**src/rtl/decode_operand_stage.sv**
```systemverilog
// Decode-stage operand issue: regfile read, pending-write scoreboard, RAW stall, output register.
// Optional feature macro DECODE_OPSTG_BYPASS_EN forwards same-cycle writeback data into operands.
module decode_operand_stage #(
  parameter int REGS_PTR_W = 5,
  parameter int REGS_NUM   = 32,
  parameter int REG_SIZE   = 32,
  parameter int CNT_W      = 2
) (
  input  logic                      clk,
  input  logic                      rst_n,
  input  logic                      flush,
  input  logic                      in_vld,
  output logic                      in_rdy,
  input  logic [REG_SIZE-1:0]       in_instr,
  input  logic [REG_SIZE-1:0]       in_pc,
  output logic [REGS_PTR_W-1:0]     rf_rs1,
  output logic [REGS_PTR_W-1:0]     rf_rs2,
  input  logic [REG_SIZE-1:0]       rf_rd1,
  input  logic [REG_SIZE-1:0]       rf_rd2,
  input  logic                      wb_we,
  input  logic [REGS_PTR_W-1:0]     wb_wa,
  input  logic [REG_SIZE-1:0]       wb_wd,
  output logic                      out_vld,
  input  logic                      out_rdy,
  output logic [REG_SIZE-1:0]       out_instr,
  output logic [REG_SIZE-1:0]       out_pc,
  output logic [REG_SIZE-1:0]       out_op1,
  output logic [REG_SIZE-1:0]       out_op2,
  output logic [REGS_PTR_W-1:0]     out_rd,
  output logic                      out_rd_we,
  output logic [REGS_NUM*CNT_W-1:0] dbg_pend
);
  // Handshake: a transfer happens on a cycle where valid && ready; valid never depends on ready,
  // and once out_vld is raised the out_* payload is held stable until out_rdy is seen.
  localparam logic [CNT_W-1:0] CNT_MAX    = '1;
  localparam logic [CNT_W-1:0] CNT_ONE    = CNT_W'(1);
  localparam logic [6:0]       OPC_STORE  = 7'b0100011;
  localparam logic [6:0]       OPC_BRANCH = 7'b1100011;

  logic [REGS_PTR_W-1:0] rs1, rs2, rd;
  logic                  rd_we, haz_rs1, haz_rs2, haz_rd, hazard, accept;
  logic                  byp1, byp2;
  logic [REG_SIZE-1:0]   op1, op2;
  logic [REGS_NUM-1:0]   inc_vec, dec_vec;
  logic [CNT_W-1:0]      pend_q [REGS_NUM];
  logic [CNT_W-1:0]      pend_d [REGS_NUM];

  logic                  out_vld_q, out_vld_d, out_rd_we_q, out_rd_we_d;
  logic [REG_SIZE-1:0]   out_instr_q, out_instr_d, out_pc_q, out_pc_d;
  logic [REG_SIZE-1:0]   out_op1_q, out_op1_d, out_op2_q, out_op2_d;
  logic [REGS_PTR_W-1:0] out_rd_q, out_rd_d;

  assign rs1    = REGS_PTR_W'(in_instr[19:15]);
  assign rs2    = REGS_PTR_W'(in_instr[24:20]);
  assign rd     = REGS_PTR_W'(in_instr[11:7]);
  assign rf_rs1 = rs1;
  assign rf_rs2 = rs2;
  assign rd_we  = (in_instr[6:0] != OPC_STORE) && (in_instr[6:0] != OPC_BRANCH) && (rd != '0);

  assign byp1 = wb_we && (wb_wa == rs1);
  assign byp2 = wb_we && (wb_wa == rs2);

`ifdef DECODE_OPSTG_BYPASS_EN
  // One outstanding write that retires this cycle is covered by the forward path.
  assign haz_rs1 = (rs1 != '0) && ((pend_q[rs1] > CNT_ONE) || ((pend_q[rs1] == CNT_ONE) && !byp1));
  assign haz_rs2 = (rs2 != '0) && ((pend_q[rs2] > CNT_ONE) || ((pend_q[rs2] == CNT_ONE) && !byp2));
  assign op1 = (rs1 == '0) ? '0 : (byp1 ? wb_wd : rf_rd1);
  assign op2 = (rs2 == '0) ? '0 : (byp2 ? wb_wd : rf_rd2);
`else
  logic wb_wd_unused;
  assign wb_wd_unused = ^{wb_wd, byp1, byp2};
  assign haz_rs1 = (rs1 != '0) && (pend_q[rs1] != '0);
  assign haz_rs2 = (rs2 != '0) && (pend_q[rs2] != '0);
  assign op1 = (rs1 == '0) ? '0 : rf_rd1;
  assign op2 = (rs2 == '0) ? '0 : rf_rd2;
`endif

  assign haz_rd = rd_we && (pend_q[rd] == CNT_MAX);
  assign hazard = haz_rs1 || haz_rs2 || haz_rd;
  assign in_rdy = rst_n && !flush && (!out_vld_q || out_rdy) && !hazard;
  assign accept = in_vld && in_rdy;

  // Register 0 is never tracked; a decrement with nothing pending is dropped.
  always_comb begin
    inc_vec = '0;
    dec_vec = '0;
    for (int r = 0; r < REGS_NUM; r++) begin
      pend_d[r] = '0;
      if (r != 0) begin
        inc_vec[r] = accept && rd_we && (rd == REGS_PTR_W'(r));
        dec_vec[r] = wb_we && (wb_wa == REGS_PTR_W'(r)) && (pend_q[r] != '0);
        pend_d[r]  = pend_q[r];
        if (flush)                        pend_d[r] = '0;
        else if (inc_vec[r] && !dec_vec[r]) pend_d[r] = pend_q[r] + CNT_ONE;
        else if (dec_vec[r] && !inc_vec[r]) pend_d[r] = pend_q[r] - CNT_ONE;
      end
    end
  end

  always_comb begin
    out_vld_d   = out_vld_q;
    out_instr_d = out_instr_q;
    out_pc_d    = out_pc_q;
    out_op1_d   = out_op1_q;
    out_op2_d   = out_op2_q;
    out_rd_d    = out_rd_q;
    out_rd_we_d = out_rd_we_q;
    if (flush) begin
      out_vld_d = 1'b0;
    end else if (accept) begin
      out_vld_d   = 1'b1;
      out_instr_d = in_instr;
      out_pc_d    = in_pc;
      out_op1_d   = op1;
      out_op2_d   = op2;
      out_rd_d    = rd;
      out_rd_we_d = rd_we;
    end else if (out_rdy) begin
      out_vld_d = 1'b0;
    end
  end

  always_ff @(posedge clk) begin
    if (!rst_n) begin
      for (int r = 0; r < REGS_NUM; r++) pend_q[r] <= '0;
      out_vld_q   <= 1'b0;
      out_instr_q <= '0;
      out_pc_q    <= '0;
      out_op1_q   <= '0;
      out_op2_q   <= '0;
      out_rd_q    <= '0;
      out_rd_we_q <= 1'b0;
    end else begin
      for (int r = 0; r < REGS_NUM; r++) pend_q[r] <= pend_d[r];
      out_vld_q   <= out_vld_d;
      out_instr_q <= out_instr_d;
      out_pc_q    <= out_pc_d;
      out_op1_q   <= out_op1_d;
      out_op2_q   <= out_op2_d;
      out_rd_q    <= out_rd_d;
      out_rd_we_q <= out_rd_we_d;
    end
  end

  always_comb begin
    dbg_pend = '0;
    for (int r = 0; r < REGS_NUM; r++) dbg_pend[r*CNT_W +: CNT_W] = pend_q[r];
  end

  assign out_vld   = out_vld_q;
  assign out_instr = out_instr_q;
  assign out_pc    = out_pc_q;
  assign out_op1   = out_op1_q;
  assign out_op2   = out_op2_q;
  assign out_rd    = out_rd_q;
  assign out_rd_we = out_rd_we_q;
endmodule

```
**config.mk**
```make
export PLATFORM = ihp-sg13g2
export DESIGN_NAME = decode_operand_stage
export DESIGN_NICKNAME = d
export VERILOG_FILES = /design/src/rtl/decode_operand_stage.sv
export SDC_FILE = /design/constraint.sdc
export NUM_CORES = 1
export LEC_CHECK = 0
export BUFFER_PORTS_ARGS = -buffer_cell sg13g2_buf_1
export CELL_PAD_IN_SITES_DETAIL_PLACEMENT = 2
export CELL_PAD_IN_SITES_GLOBAL_PLACEMENT = 2
export CORE_MARGIN = 20
export CORE_UTILIZATION = 33
export DETAILED_ROUTE_END_ITERATION = 10
export MAX_ROUTING_LAYER = Metal4
export PLACE_DENSITY = 0.82
export REMOVE_ABC_BUFFERS = 1
export SYNTH_ARGS = -nofsm -noshare
export SYNTH_HDL_FRONTEND = slang
export SYNTH_SLANG_ARGS = --single-unit
```
**constraint.sdc**
```tcl
create_clock -name clk -period 2.2 [get_ports clk]
set_clock_uncertainty 0.2 [all_clocks]
set_input_delay 0.11 -clock clk [delete_from_list [all_inputs] [get_ports clk]]
set_output_delay 0.11 -clock clk [all_outputs]
set_load 0.02 [all_outputs]
```
Yosys cells after proc, flatten, opt, wreduce, memory -nomap -nowiden
Memory sizes are Yosys's and may differ from the RTL's.
Index checks and enable logic that the tools add are counted.
{"block": "totals", "in_bits": 171, "mem_count": 1, "reg_bits": 135, "word_cells": 574, "mem_bits_rw": 64, "out_inout_bits": 210}
{"block": "op_classes", "bitwise": 34, "add_sub_neg": 62, "eq_ne": 65, "mux": 131, "n_reduce_logical": 274}
{"memory": "pend_q", "words": 32, "width": 2, "read_ports": 35, "rd_ports_with_merged_regs": 0, "write_ports": 32, "line": "45", "rtl": "logic [CNT_W-1:0] pend_q [REGS_NUM];"}
{"operator": "2-bit two-way mux", "n": 125}
{"operator": "1-bit logical AND", "n": 165}
{"operator": "5-bit equality test, second input constant", "n": 32}
{"operator": "5-bit by 4-bit equality test with 1-bit output, second input constant", "n": 16}
{"operator": "2-bit nonzero test", "n": 34}
{"operator": "1-bit logical NOT", "n": 65}
{"operator": "32-bit two-way mux", "n": 2}
{"operator": "2-bit by 1-bit adder with 2-bit output, second input constant", "n": 31}
{"operator": "2-bit by 1-bit subtractor with 2-bit output, second input constant", "n": 31}
{"operator": "5-bit by 3-bit equality test with 1-bit output, second input constant", "n": 8}
{"operator": "1-bit bitwise OR", "n": 32}
{"operator": "5-bit by 2-bit equality test with 1-bit output, second input constant", "n": 4}
{"operator": "5-bit nonzero test", "n": 3}
{"operator": "5-bit by 1-bit equality test with 1-bit output, second input constant", "n": 2}
{"operator": "5-bit logical NOT", "n": 2}
{"operator": "7-bit by 6-bit inequality test with 1-bit output, second input constant", "n": 1}
{"operator": "7-bit inequality test, second input constant", "n": 1}
{"operator": "1-bit two-way mux", "n": 4}
{"operator": "1-bit logical OR", "n": 3}
{"operator": "2-bit equality test, second input constant", "n": 1}
{"operator": "1-bit NOT", "n": 2}
{"operator": "2-bit AND reduction", "n": 1}
{"operator": "2-bit OR reduction", "n": 1}

Logic depth before layout (Yosys ltp)
Gate-level depths: netlist (run 1).
{"block": "depth", "ltp_word": 16, "ltp_mapped": 14, "depth_no_buf": 8}

Worst setup path before layout (run 1)
OpenSTA, ideal clock, no wires.
{"block": "synth_timing", "kind": "register to register", "startpoint": "mem pend_q[2][1]", "endpoint": "mem pend_q[1][0]", "n_path_buf": 4, "synth_period_minus_slack_ns": 1.876, "path_stages_with_launch": 13, "slack_ns": 0.324, "setup_ns": 0.122, "arrival_time_ns": 1.555, "t_required_ns": 1.878, "path_cell_list": "dfrbpq_1 > buf_1 > mux2_1 > a221oi_1 > a221oi_1 > a21o_1 > a22oi_1 > buf_1 > nand4_1 > buf_4 > buf_8 > nor3_2 > mux2_1"}
{"element": "from (decl)", "line": "45"}

==> results of run 1 <==
state kept, by name, indices dropped and copies added (netlist names):
name       count
pend_q        62
out_rd_we      1
out_op1       32
out_vld        1
out_pc        32
out_op2       32
out_instr     32
cells in the mapped netlist (all sizes together), types with 14 or more instances:
cell	number	share of area, %
o21ai	126	5.4
or2	16	0.69
nor3	43	2.1
a21oi	39	1.7
nand3	173	7.5
nand4	37	1.9
mux2	81	7.0
a221oi	14	0.97
a21o	22	1.3
nand2	169	5.8
dfrbpq	192	45
buf	155	6.7
and2	93	4.0
inv	32	0.83
nor2	73	2.5
timing repair:
action	in CTS	in global routing
gates resized for setup	11	77
pin swaps	2	25
endpoints found under the setup margin	82	124
hold endpoints to repair	130	0
hold buffers	127	0
setup buffers	3	26
worst min path at each step:
stage | start | to | slack, ps | cells after the start
global placement | out_op1[1]$_SDFFE_PN0P_ | out_op1[1]$_SDFFE_PN0P_ | 70 | 2
global route | rf_rd1[14] | out_op1[14]$_SDFFE_PN0P_ | 30 | 4
floorplan | rst_n | out_instr[0]$_SDFFE_PN0P_ | -3 | 1
finish | wb_wa[3] | pend_q[27][0]$_SDFFE_PP0P_ | 40 | 6
detailed placement | out_op1[23]$_SDFFE_PN0P_ | out_op1[23]$_SDFFE_PN0P_ | 80 | 2
CTS | wb_wa[3] | pend_q[27][0]$_SDFFE_PP0P_ | 1 | 6
stage by stage:
step                      hold WS, ps  instance area [um2]  utilization [%]  total power [uW]
after global placement           74.8                25200             40.1              5480
after detailed placement         79.0                25200             40.1              5500
after floorplan                 -3.46                21000                -              5230
after global routing             30.7                29400             46.7              9380
after CTS                        1.12                28900             46.0              8990
final                            42.4                29400             46.7              9170
critical path, stage by stage (launching register included):
cell	delay [ps]
dfrbpq_2	200
or2_1	160
mux4_1	240
a221oi_1	170
o21ai_1	90
o21ai_1	100
nand4_1	170
buf_4	130
buf_8	90
buf_16	80
buf_8	80
buf_8	80
nand3_1	100
o21ai_1	140
placed cells by master, fill, tap and decap left out, drive strengths merged, types with 16 or more instances in the layout:
cell type | netlist | layout
and2 | 93 | 93
a21oi | 39 | 39
nand3 | 173 | 173
nand4 | 37 | 37
or2 | 16 | 16
tiehi | 1 | 192
buf | 155 | 623
dfrbpq | 192 | 192
inv | 32 | 32
a21o | 22 | 22
nand2 | 169 | 169
mux2 | 81 | 81
o21ai | 126 | 126
nor2 | 73 | 73
dlygate4sd3 | 0 | 127
nor3 | 43 | 43
layer usage:
metal / GRT usage (%) / wire length (um) / part of all wire [%] / vias to the layer above
Metal5: - / 0 / 0 / -
Metal4: 1.13 / 4940 / 5.7 / 0
Metal3: 16.4 / 31800 / 37 / 479
Metal2: 35.8 / 50300 / 58 / 6852
Metal1: - / - / - / 6244
power groups by stage:
stage | Combinational [uW] | Sequential (uW) | Clock, uW
after floorplan | 332 | 4890 | 0
after global placement | 616 | 4860 | 0
after detailed placement | 634 | 4860 | 0
after CTS | 788 | 4820 | 3390
after global routing | 924 | 4820 | 3630
final | 866 | 4820 | 3480
area by class of cell:
class | count | share of cell area (%)
Timing Repair Buffer | 701 | 23.0
Clock buffer | 49 | 5.12
Antenna cell | 1 | 0.0185
Inverter | 32 | 0.617
Multi-Input combinational cell | 977 | 34.3
Tie cell | 194 | 4.79
Sequential cell | 192 | 32.2
cells by family (layout without fill, tap and decap cells):
| kind of cell | after synthesis | after routing | share of synthesized area, % |
|---|---|---|---|
| other cells | 2 | 195 | 0.0691 |
| flops | 192 | 192 | 44.8 |
| mux | 94 | 94 | 9.36 |
| buf+inv | 187 | 782 | 7.53 |
| simple gates | 670 | 670 | 28.2 |
| compound gates | 213 | 213 | 10.0 |
==> impl_results.md, run 1 <==
- Setup CP Type: reg -> reg
- Fillers: 4138
- Root buf cell: buf_8
- Vias per cell: 6.33
- Die H: 292 um
- Max-fanout violation count: 1
- Reg clk slew, reported paths: 30 ps
- Unrepaired setup endpoints after global routing: yes
- Fin nets: 2318
- Initial Util: 33.4%
- Layout cell share with drive strength beyond 1: 8.30%
- Post-route insts no fill: 2146
- Max cap viols: 0
- Seq cells post-synth: 192
- Worst Slack Setup Final: 2.89 ps
- Gp weighted congestion: 0.677
- Final ANT Viol Nets: 0
- Warnings, synthesis: 1
- R2R Setup Slk: 3 ps
- R2R cell count: 13
- Failing checks: max-fanout violations
- Clock Tree Buf Depth: 3
- Max Freq: 0.455 GHz
- Clock Sinks: 192
- Gr ovfl total: 0
- IO Pins: 381
- Synth Area per Inst: 15.5 um2
- Number of port buffers: 346
- Internal power: 7340 uW
- Hold Crit Class: in -> reg
- CP Capture Type: flop
- # Taps: 0
- Tmin final: 2200 ps
- Die Span X: 292 um
- Aggregate routed wire length: 87.1 mm
- Final Slew Violations: 0
- Reg-to-Reg Start: pend_q[5][1]$_SDFFE_PP0P_
- Maximum VDD drop: 7270 uV
- Register area: 9460 um2
- Critical Path Sink: out_op2[23]$_SDFFE_PN0P_
- DR pass1 iterations: 4
- Slew headroom: 75.8%
- Pwr Density: 312 nW/um2
- CTS Buf Count: 49
- Status: finished, violations left
- Core Area: 62900 um2
- Combinational power share: 9.4%
- Post-synthesis sequential area ratio: 44.8%
- Flop pwr share: 52.6%
- CP Launch Point: pend_q[5][1]$_SDFFE_PP0P_
- Worst slew pin tran: 606 ps
- DRC: 0
- Footprint of the multi-input gates: 10100 um2
- Final Hold Viols: 0
- Critical Path RT: 2240 ps
- Cells after synthesis: 1358
- Total die area: 85400 um2
- CP arrival: 2240 ps
- Wire length per cell: 40.6 um
- Number of global-route vias before repair: 13600
- CP Launch Type: flop
- Cell leakage power: 2.23 uW
- Clock share of power: 38.0%
- Psw: 1840 uW
- Switching part of the total: 20.0%
- First-pass GRT wire length: 121 mm
- # rows: 66
- CTS tree: done
- P&R area growth vs syn: 39.9%
- Distinct cells, synth: 33
- DP Worst Slack: -184 ps
- Largest net degree at the start of global routing: 17
- Final Cycle Share: 99.9%
- Final Setup Violations: 0
- GRT Overall Usage: 17.7%
- Commonest register cell after synthesis: dfrbpq_1
- CP Max Fanout: 8
- 1st-iter DRT viols: 1037
- Synth Cell Area: 21000 um2
- CTS H-tree lvls: 5
- DP HPWL: 57.0 mm
- RR Endpoint: out_op2[23]$_SDFFE_PN0P_
- Placed insts: 1942
- Worst skew pair latency: 390 ps
- Fin Setup TNS: 0 ps
- Initial antenna violation count: 0
- DR vias: 13600
Power figures use the tool's default switching activity.
==> run 2, diff against run 1 <==
==> constraint.sdc (replaced) <==
create_clock -name clk -period 2.25 [get_ports clk]
set_clock_uncertainty 0.2 [all_clocks]
set_input_delay 0.1125 -clock clk [delete_from_list [all_inputs] [get_ports clk]]
set_output_delay 0.1125 -clock clk [all_outputs]
set_load 0.02 [all_outputs]
==> run 2 against run 1 <==
  * The run still ends with max-fanout violations unresolved
  * Fmax is 0.17% lower
  * Critical path depth is 1 lower
  * Core utilization is 0.68 points lower
  * Final cell count is 0.84% lower
  * Global-route usage is 0.38 points lower
  * Critical path type unchanged
  * Largest cell class unchanged
==> impl_results.md, run 2 (synthesis gave the netlist of run 1 again) <==
- Maximum VDD drop: 8340 uV (+15%)
- Worst slew pin tran: 602 ps (-3.97 ps)
- DP HPWL: 56.5 mm (-0.97%)
- Number of global-route vias before repair: 13500 (-0.54%)
- First-pass GRT wire length: 118 mm (-2.1%)
- Final Slew Violations: 0 (unchanged)
- Layout cell share with drive strength beyond 1: 6.06% (-2.2 points)
- Reg-to-Reg Start: pend_q[29][1]$_SDFFE_PP0P_
- Setup CP Type: reg -> reg
- Number of port buffers: 346 (unchanged)
- Die Span X: 292 um (unchanged)
- Wire length per cell: 39.1 um (-3.6%)
- Ant diodes: 0 (-1)
- Crit-path slowest cell: dfrbpq_1
- Total power: 8920 uW (-2.7%)
- Crit path cell chain: nor2_1 > a21oi_1 > a221oi_1 > a221oi_1 > o21ai_1 > nand4_1 > buf_8 > buf_1 > buf_8 > buf_2 > mux2_1 > and2_1
- IO Pins: 381 (unchanged)
- Cell leakage power: 2.24 uW (+0.81%)
- CP Launch Type: flop
- Clock Sinks: 192 (unchanged)
- Status: finished, violations left
- Most common cell after layout, fill and taps aside: buf_1
- Fin nets: 2301 (-0.73%)
- RR Endpoint: out_instr[29]$_SDFFE_PN0P_
- Max reg flops: 62 (unchanged)
- DR pass1 iterations: 4 (unchanged)
- Tmin final: 2200 ps (+3.75 ps)
- GRT Overall Usage: 17.3% (-0.38 points)
- CP Max Fanout: 8 (unchanged)
- Final Cycle Share: 97.8% (-2.1 points)
- Gr ovfl total: 0 (unchanged)
- WHS Path Cells: 6 (unchanged)
- DP Area: 25100 um2 (-0.61%)
- Final ANT Viol Nets: 0 (unchanged)
- Vias per cell: 6.19 (-2.2%)
- Max cap viols: 0 (unchanged)
- Hold path startpoint: wb_wa[3]
- Final Hold Viols: 0 (unchanged)
- Die H: 292 um (unchanged)
- Crit path buf inv count: 4 (-1)
- # Taps: 0 (unchanged)
- Aggregate routed wire length: 83.3 mm (-4.4%)
- DR vias: 13200 (-3.0%)
- Slew headroom: 76.0% (+0.16 points)
- # rows: 66 (unchanged)
- CP arrival: 2270 ps (+30 ps)
- R2R Setup Slk: 50 ps (+50 ps)
- Gp weighted congestion: 0.686 (+1.3%)
- Max-fanout violation count: 1 (unchanged)
- Most frequent cells in the layout: buf_1, tiehi, dfrbpq_1
- Clock Tree Buf Depth: 3 (unchanged)
- R2R cell count: 12 (-1)
- Design area: 29000 um2 (-1.4%)
- Reg clk slew, reported paths: 40 ps (about the same)
- Core Area: 62900 um2 (unchanged)
- Failing checks: max-fanout violations
- Max Freq: 0.454 GHz (-0.17%)
- Largest Register: pend_q
- Hold Slack: 24.5 ps (-17.9 ps)
- P&R area growth vs syn: 37.9%
- Fin Setup TNS: 0 ps (unchanged)
- Fillers: 4182 (+1.1%)
- Initial Util: 33.4% (unchanged)
- Largest net degree at the start of global routing: 17 (unchanged)
- Unrepaired setup endpoints after global routing: yes
- CTS H-tree lvls: 5 (unchanged)
- Critical Path RT: 2320 ps (+80 ps)
- CP Capture Type: flop
- Hold Path Sink: pend_q[27][0]$_SDFFE_PP0P_
- CTS tree: done
- Initial antenna violation count: 1 (+1)
- Pwr Density: 308 nW/um2 (-1.3%)
- Total die area: 85400 um2 (unchanged)
- Root buf cell: buf_8
- Worst skew pair latency: 390 ps (about the same)
- Delay-heaviest family, CP: compound AO/OA/AOI/OAI gates
- 1st-iter DRT viols: 890 (-14%)
- Delay of the slowest critical-path stage: 250 ps (about the same)
- Final Setup Violations: 0 (unchanged)
- Fin util: 46.1% (-0.68 points)
- Hold Crit Class: in -> reg
- DRC: 0 (unchanged)
- CTS Buf Count: 49 (unchanged)
run 2: worst reg2reg max path: stages, from the launching register on:
cell,delay [ps]
dfrbpq_1,250
nor2_1,140
a21oi_1,110
a221oi_1,180
a221oi_1,70
o21ai_1,180
nand4_1,190
buf_8,140
buf_1,100
buf_8,100
buf_2,140
mux2_1,190
and2_1,100
run 2: area by class of cell:
cell class                      instances  area (um2)  area share [%]
Sequential cell                       192        9430            32.6
Inverter                               32         176           0.608
Multi-Input combinational cell        977       10000            34.6
Timing Repair Buffer                  684        6410            22.1
Tie cell                              194        1410            4.86
Clock buffer                           49        1500            5.19
run 2: worst max path at each step:
stage	to	cells after the start	start
floorplan	out_instr[0]$_SDFFE_PN0P_	7	rst_n
global placement	pend_q[13][0]$_SDFFE_PP0P_	13	in_instr[8]
detailed placement	out_op2[21]$_SDFFE_PN0P_	14	in_instr[8]
CTS	in_rdy	13	in_instr[17]
global route	out_instr[29]$_SDFFE_PN0P_	12	pend_q[29][1]$_SDFFE_PP0P_
finish	out_instr[29]$_SDFFE_PN0P_	12	pend_q[29][1]$_SDFFE_PP0P_
run 2: stage by stage:
step	cells	setup slack, ps
2_1_floorplan	1395	-8190
3_3_place_gp	1932	61.0
3_5_place_dp	1932	10.6
4_1_cts	2111	28.1
5_1_grt	2128	-31.5
6_report	2128	49.1
run 2: report_power, final:
part / internal [uW] / total, uW / switching (uW)
Sequential: 4690 / 4720 / 24.4
Combinational: 349 / 821 / 473
Clock: 2120 / 3390 / 1270
run 2: layer usage:
layer | GRT usage [%] | wire [um] | vias to the layer above
Metal1 | - | - | 6201
Metal2 | 34.5 | 47600 | 6568
Metal3 | 16.4 | 31100 | 400
Metal4 | 1.23 | 4570 | 0
Metal5 | - | 0 | -
run 2: what timing repair did:
action	in CTS	in global routing
setup buffers	3	19
hold endpoints to repair	124	1
hold buffers	127	1
pin swaps	1	14
setup endpoints to repair	1	40
resized for setup	8	37
==> run 3, diff against run 2 <==
--- a/config.mk
+++ b/config.mk
@@ -9,11 +9,10 @@
 export CELL_PAD_IN_SITES_DETAIL_PLACEMENT = 2
 export CELL_PAD_IN_SITES_GLOBAL_PLACEMENT = 2
 export CORE_MARGIN = 20
-export CORE_UTILIZATION = 33
+export CORE_UTILIZATION = 25
 export DETAILED_ROUTE_END_ITERATION = 10
 export MAX_ROUTING_LAYER = Metal4
-export PLACE_DENSITY = 0.82
-export REMOVE_ABC_BUFFERS = 1
+export PLACE_DENSITY = 0.65
 export SYNTH_ARGS = -nofsm -noshare
 export SYNTH_HDL_FRONTEND = slang
 export SYNTH_SLANG_ARGS = --single-unit
==> run 3 against run 2 <==
  * The flow still finishes with violations (max-fanout violations)
  * Die area rose by 27%
  * Fmax rose by 1.3%
  * Sequential share of layout area fell by 0.71 points
  * Clock power rose by 32%
  * Sequential power barely moved
  * Core utilization fell by 10 points
  * Global-route usage fell by 4.6 points
  * Combinational power fell by 4.6%
  * Register-to-register slack improved by 30 ps
==> impl_results.md, run 3 (synthesis gave the netlist of run 1 again) <==
- Core Area: 82100 um2 (+31%)
- Total die area: 109000 um2 (+27%)
- Tmin final: 2170 ps (-27.2 ps)
- CTS Buf Count: 49 (unchanged)
- Fin Setup TNS: 0 ps (unchanged)
- CP Launch Point: pend_q[4][1]$_SDFFE_PP0P_
- Most frequent cells in the layout: buf_1, tiehi, dfrbpq_1
- Number of global-route vias before repair: 13300 (-1.7%)
- Final Slew Violations: 0 (unchanged)
- Final Setup Violations: 0 (unchanged)
- CP arrival: 2160 ps (-110 ps)
- 1st-iter DRT viols: 573 (-36%)
- Worst slew pin tran: 459 ps (-144 ps)
- CP Capture Type: flop
- Max Freq: 0.460 GHz (+1.3%)
- Max-fanout violation count: 1 (unchanged)
- Status: finished, violations left
- Slew headroom: 81.7% (+5.7 points)
- DP Area: 25200 um2 (+0.26%)
- Failing checks: max-fanout violations
- Max reg flops: 62 (unchanged)
- R2R cell count: 11 (-1)
- Metal4 WL: 2.01 mm (-56%)
- Vias per cell: 5.77 (-6.8%)
- Hold Slack: 83.9 ps (+59.4 ps)
- # Taps: 0 (unchanged)
- Worst skew pair latency: 320 ps (-70 ps)
- CP Max Fanout: 7 (-1)
- Fin util: 36.1% (-10 points)
- DR vias: 12200 (-7.1%)
- Aggregate routed wire length: 76.4 mm (-8.3%)
- Die Span X: 330 um (+13%)
- Final Hold Viols: 0 (unchanged)
- Final ANT Viol Nets: 0 (unchanged)
- Reg-to-Reg Start: pend_q[4][1]$_SDFFE_PP0P_
- DR pass1 iterations: 4 (unchanged)
- CTS H-tree lvls: 5 (unchanged)
- Total power: 9990 uW (+12%)
- Clock Tree Buf Depth: 3 (unchanged)
- Gp weighted congestion: 0.730 (+6.4%)
- CP Launch Type: flop
- Hold path startpoint: out_op1[12]$_SDFFE_PN0P_
- DRC: 0 (unchanged)
- Root buf cell: buf_16
- # rows: 75 (+14%)
- Ant diodes: 0 (unchanged)
- Initial Util: 25.6% (-7.8 points)
- Gr ovfl total: 0 (unchanged)
- Clock Sinks: 192 (unchanged)
- Metal3 wire len: 32.8 mm (+5.4%)
- Cell leakage power: 3.40 uW (+51%)
- First-pass GRT wire length: 110 mm (-6.6%)
- Reg clk slew, reported paths: 20 ps (-20 ps)
- WHS Path Cells: 2 (-4)
- Largest net degree at the start of global routing: 17 (unchanged)
- P&R area growth vs syn: 41.0%
- Max cap viols: 0 (unchanged)
- Pwr Density: 338 nW/um2 (+9.5%)
- Wire length per cell: 36.0 um (-8.0%)
- Maximum VDD drop: 7110 uV (-15%)
- Most common cell after layout, fill and taps aside: buf_1
- Initial antenna violation count: 0 (-1)
- IO Pins: 381 (unchanged)
- CTS tree: done
- WL Metal2: 41.6 mm (-13%)
- DP HPWL: 60.0 mm (+6.2%)
- Hold Crit Class: reg -> reg
- Critical Path RT: 2240 ps (-80 ps)
- Largest Register: pend_q
- Number of port buffers: 346 (unchanged)
- Die H: 330 um (+13%)
- Layout cell share with drive strength beyond 1: 6.55% (+0.49 points)
- Setup CP Type: reg -> reg
- Final Cycle Share: 96.6% (-1.2 points)
- GRT Overall Usage: 12.7% (-4.6 points)
- Fin nets: 2294 (-0.30%)
- Design area: 29600 um2 (+2.2%)
run 3: cell count changes in the layout (fill, tap and decap cells not counted), moves of 2 or more:
| cell | change |
|---|---|
| buf_16 | +33 |
| buf_1 | -10 |
| nor4_2 | -2 |
| dlygate4sd3_1 | -2 |
| nor4_1 | +2 |
| buf_8 | -34 |
| nor2_2 | +7 |
| buf_2 | +7 |
| nor2_1 | -7 |
run 3: timing repair:
| action | 4_1_cts | 5_1_grt |
|---|---|---|
| setup buffers | 1 | 10 |
| endpoints found under the setup margin | 1 | 128 |
| hold endpoints to repair | 123 | 0 |
| pin swaps | 1 | 11 |
| resized for setup | 3 | 39 |
| hold buffers | 125 | 0 |
run 3: per-layer routing:
layer / vias to the layer above / global-route usage (%) / part of all wire, %
Metal3: 203 / 14.0 / 43
Metal5: - / - / 0
Metal1: 6200 / - / -
Metal2: 5825 / 23.2 / 54
Metal4: 0 / 0.373 / 2.6
run 3: critical path, cell delays in order (launching register included):
cell      delay, ps
dfrbpq_1        220
or2_1           180
mux4_1          230
a221oi_1        150
o21ai_1          80
o21ai_1          90
nand4_1         240
buf_8           160
buf_4           110
buf_2           140
mux2_1          170
and2_1          100
run 3: through the flow:
step	cells	setup WS, ps
after floorplan	1550	374
after CTS	2112	3.43
final	2121	76.3
after detailed placement	1937	-67.1
after global routing	2121	-21.8
after global placement	1937	-1.86
run 3: where the power goes:
group	switching (uW)	internal (uW)	total, uW
clock network	1320	3160	4480
registers	21.9	4700	4730
logic	438	345	783
run 3: cell type report:
cell class	count	area, um2
Timing Repair Buffer	677	6330
Inverter	32	174
Fill cell	5679	52500
Multi-Input combinational cell	977	10000
Tie cell	194	1410
Clock buffer	49	2220
Sequential cell	192	9430
run 3: path summary, 6_finish.rpt:
check / endpoint / slack [ps]
max reg2reg: out_instr[12]$_SDFFE_PN0P_ / 80
min: out_op1[12]$_SDFFE_PN0P_ / 80
max: out_instr[12]$_SDFFE_PN0P_ / 80
min reg2reg: out_op1[12]$_SDFFE_PN0P_ / 80
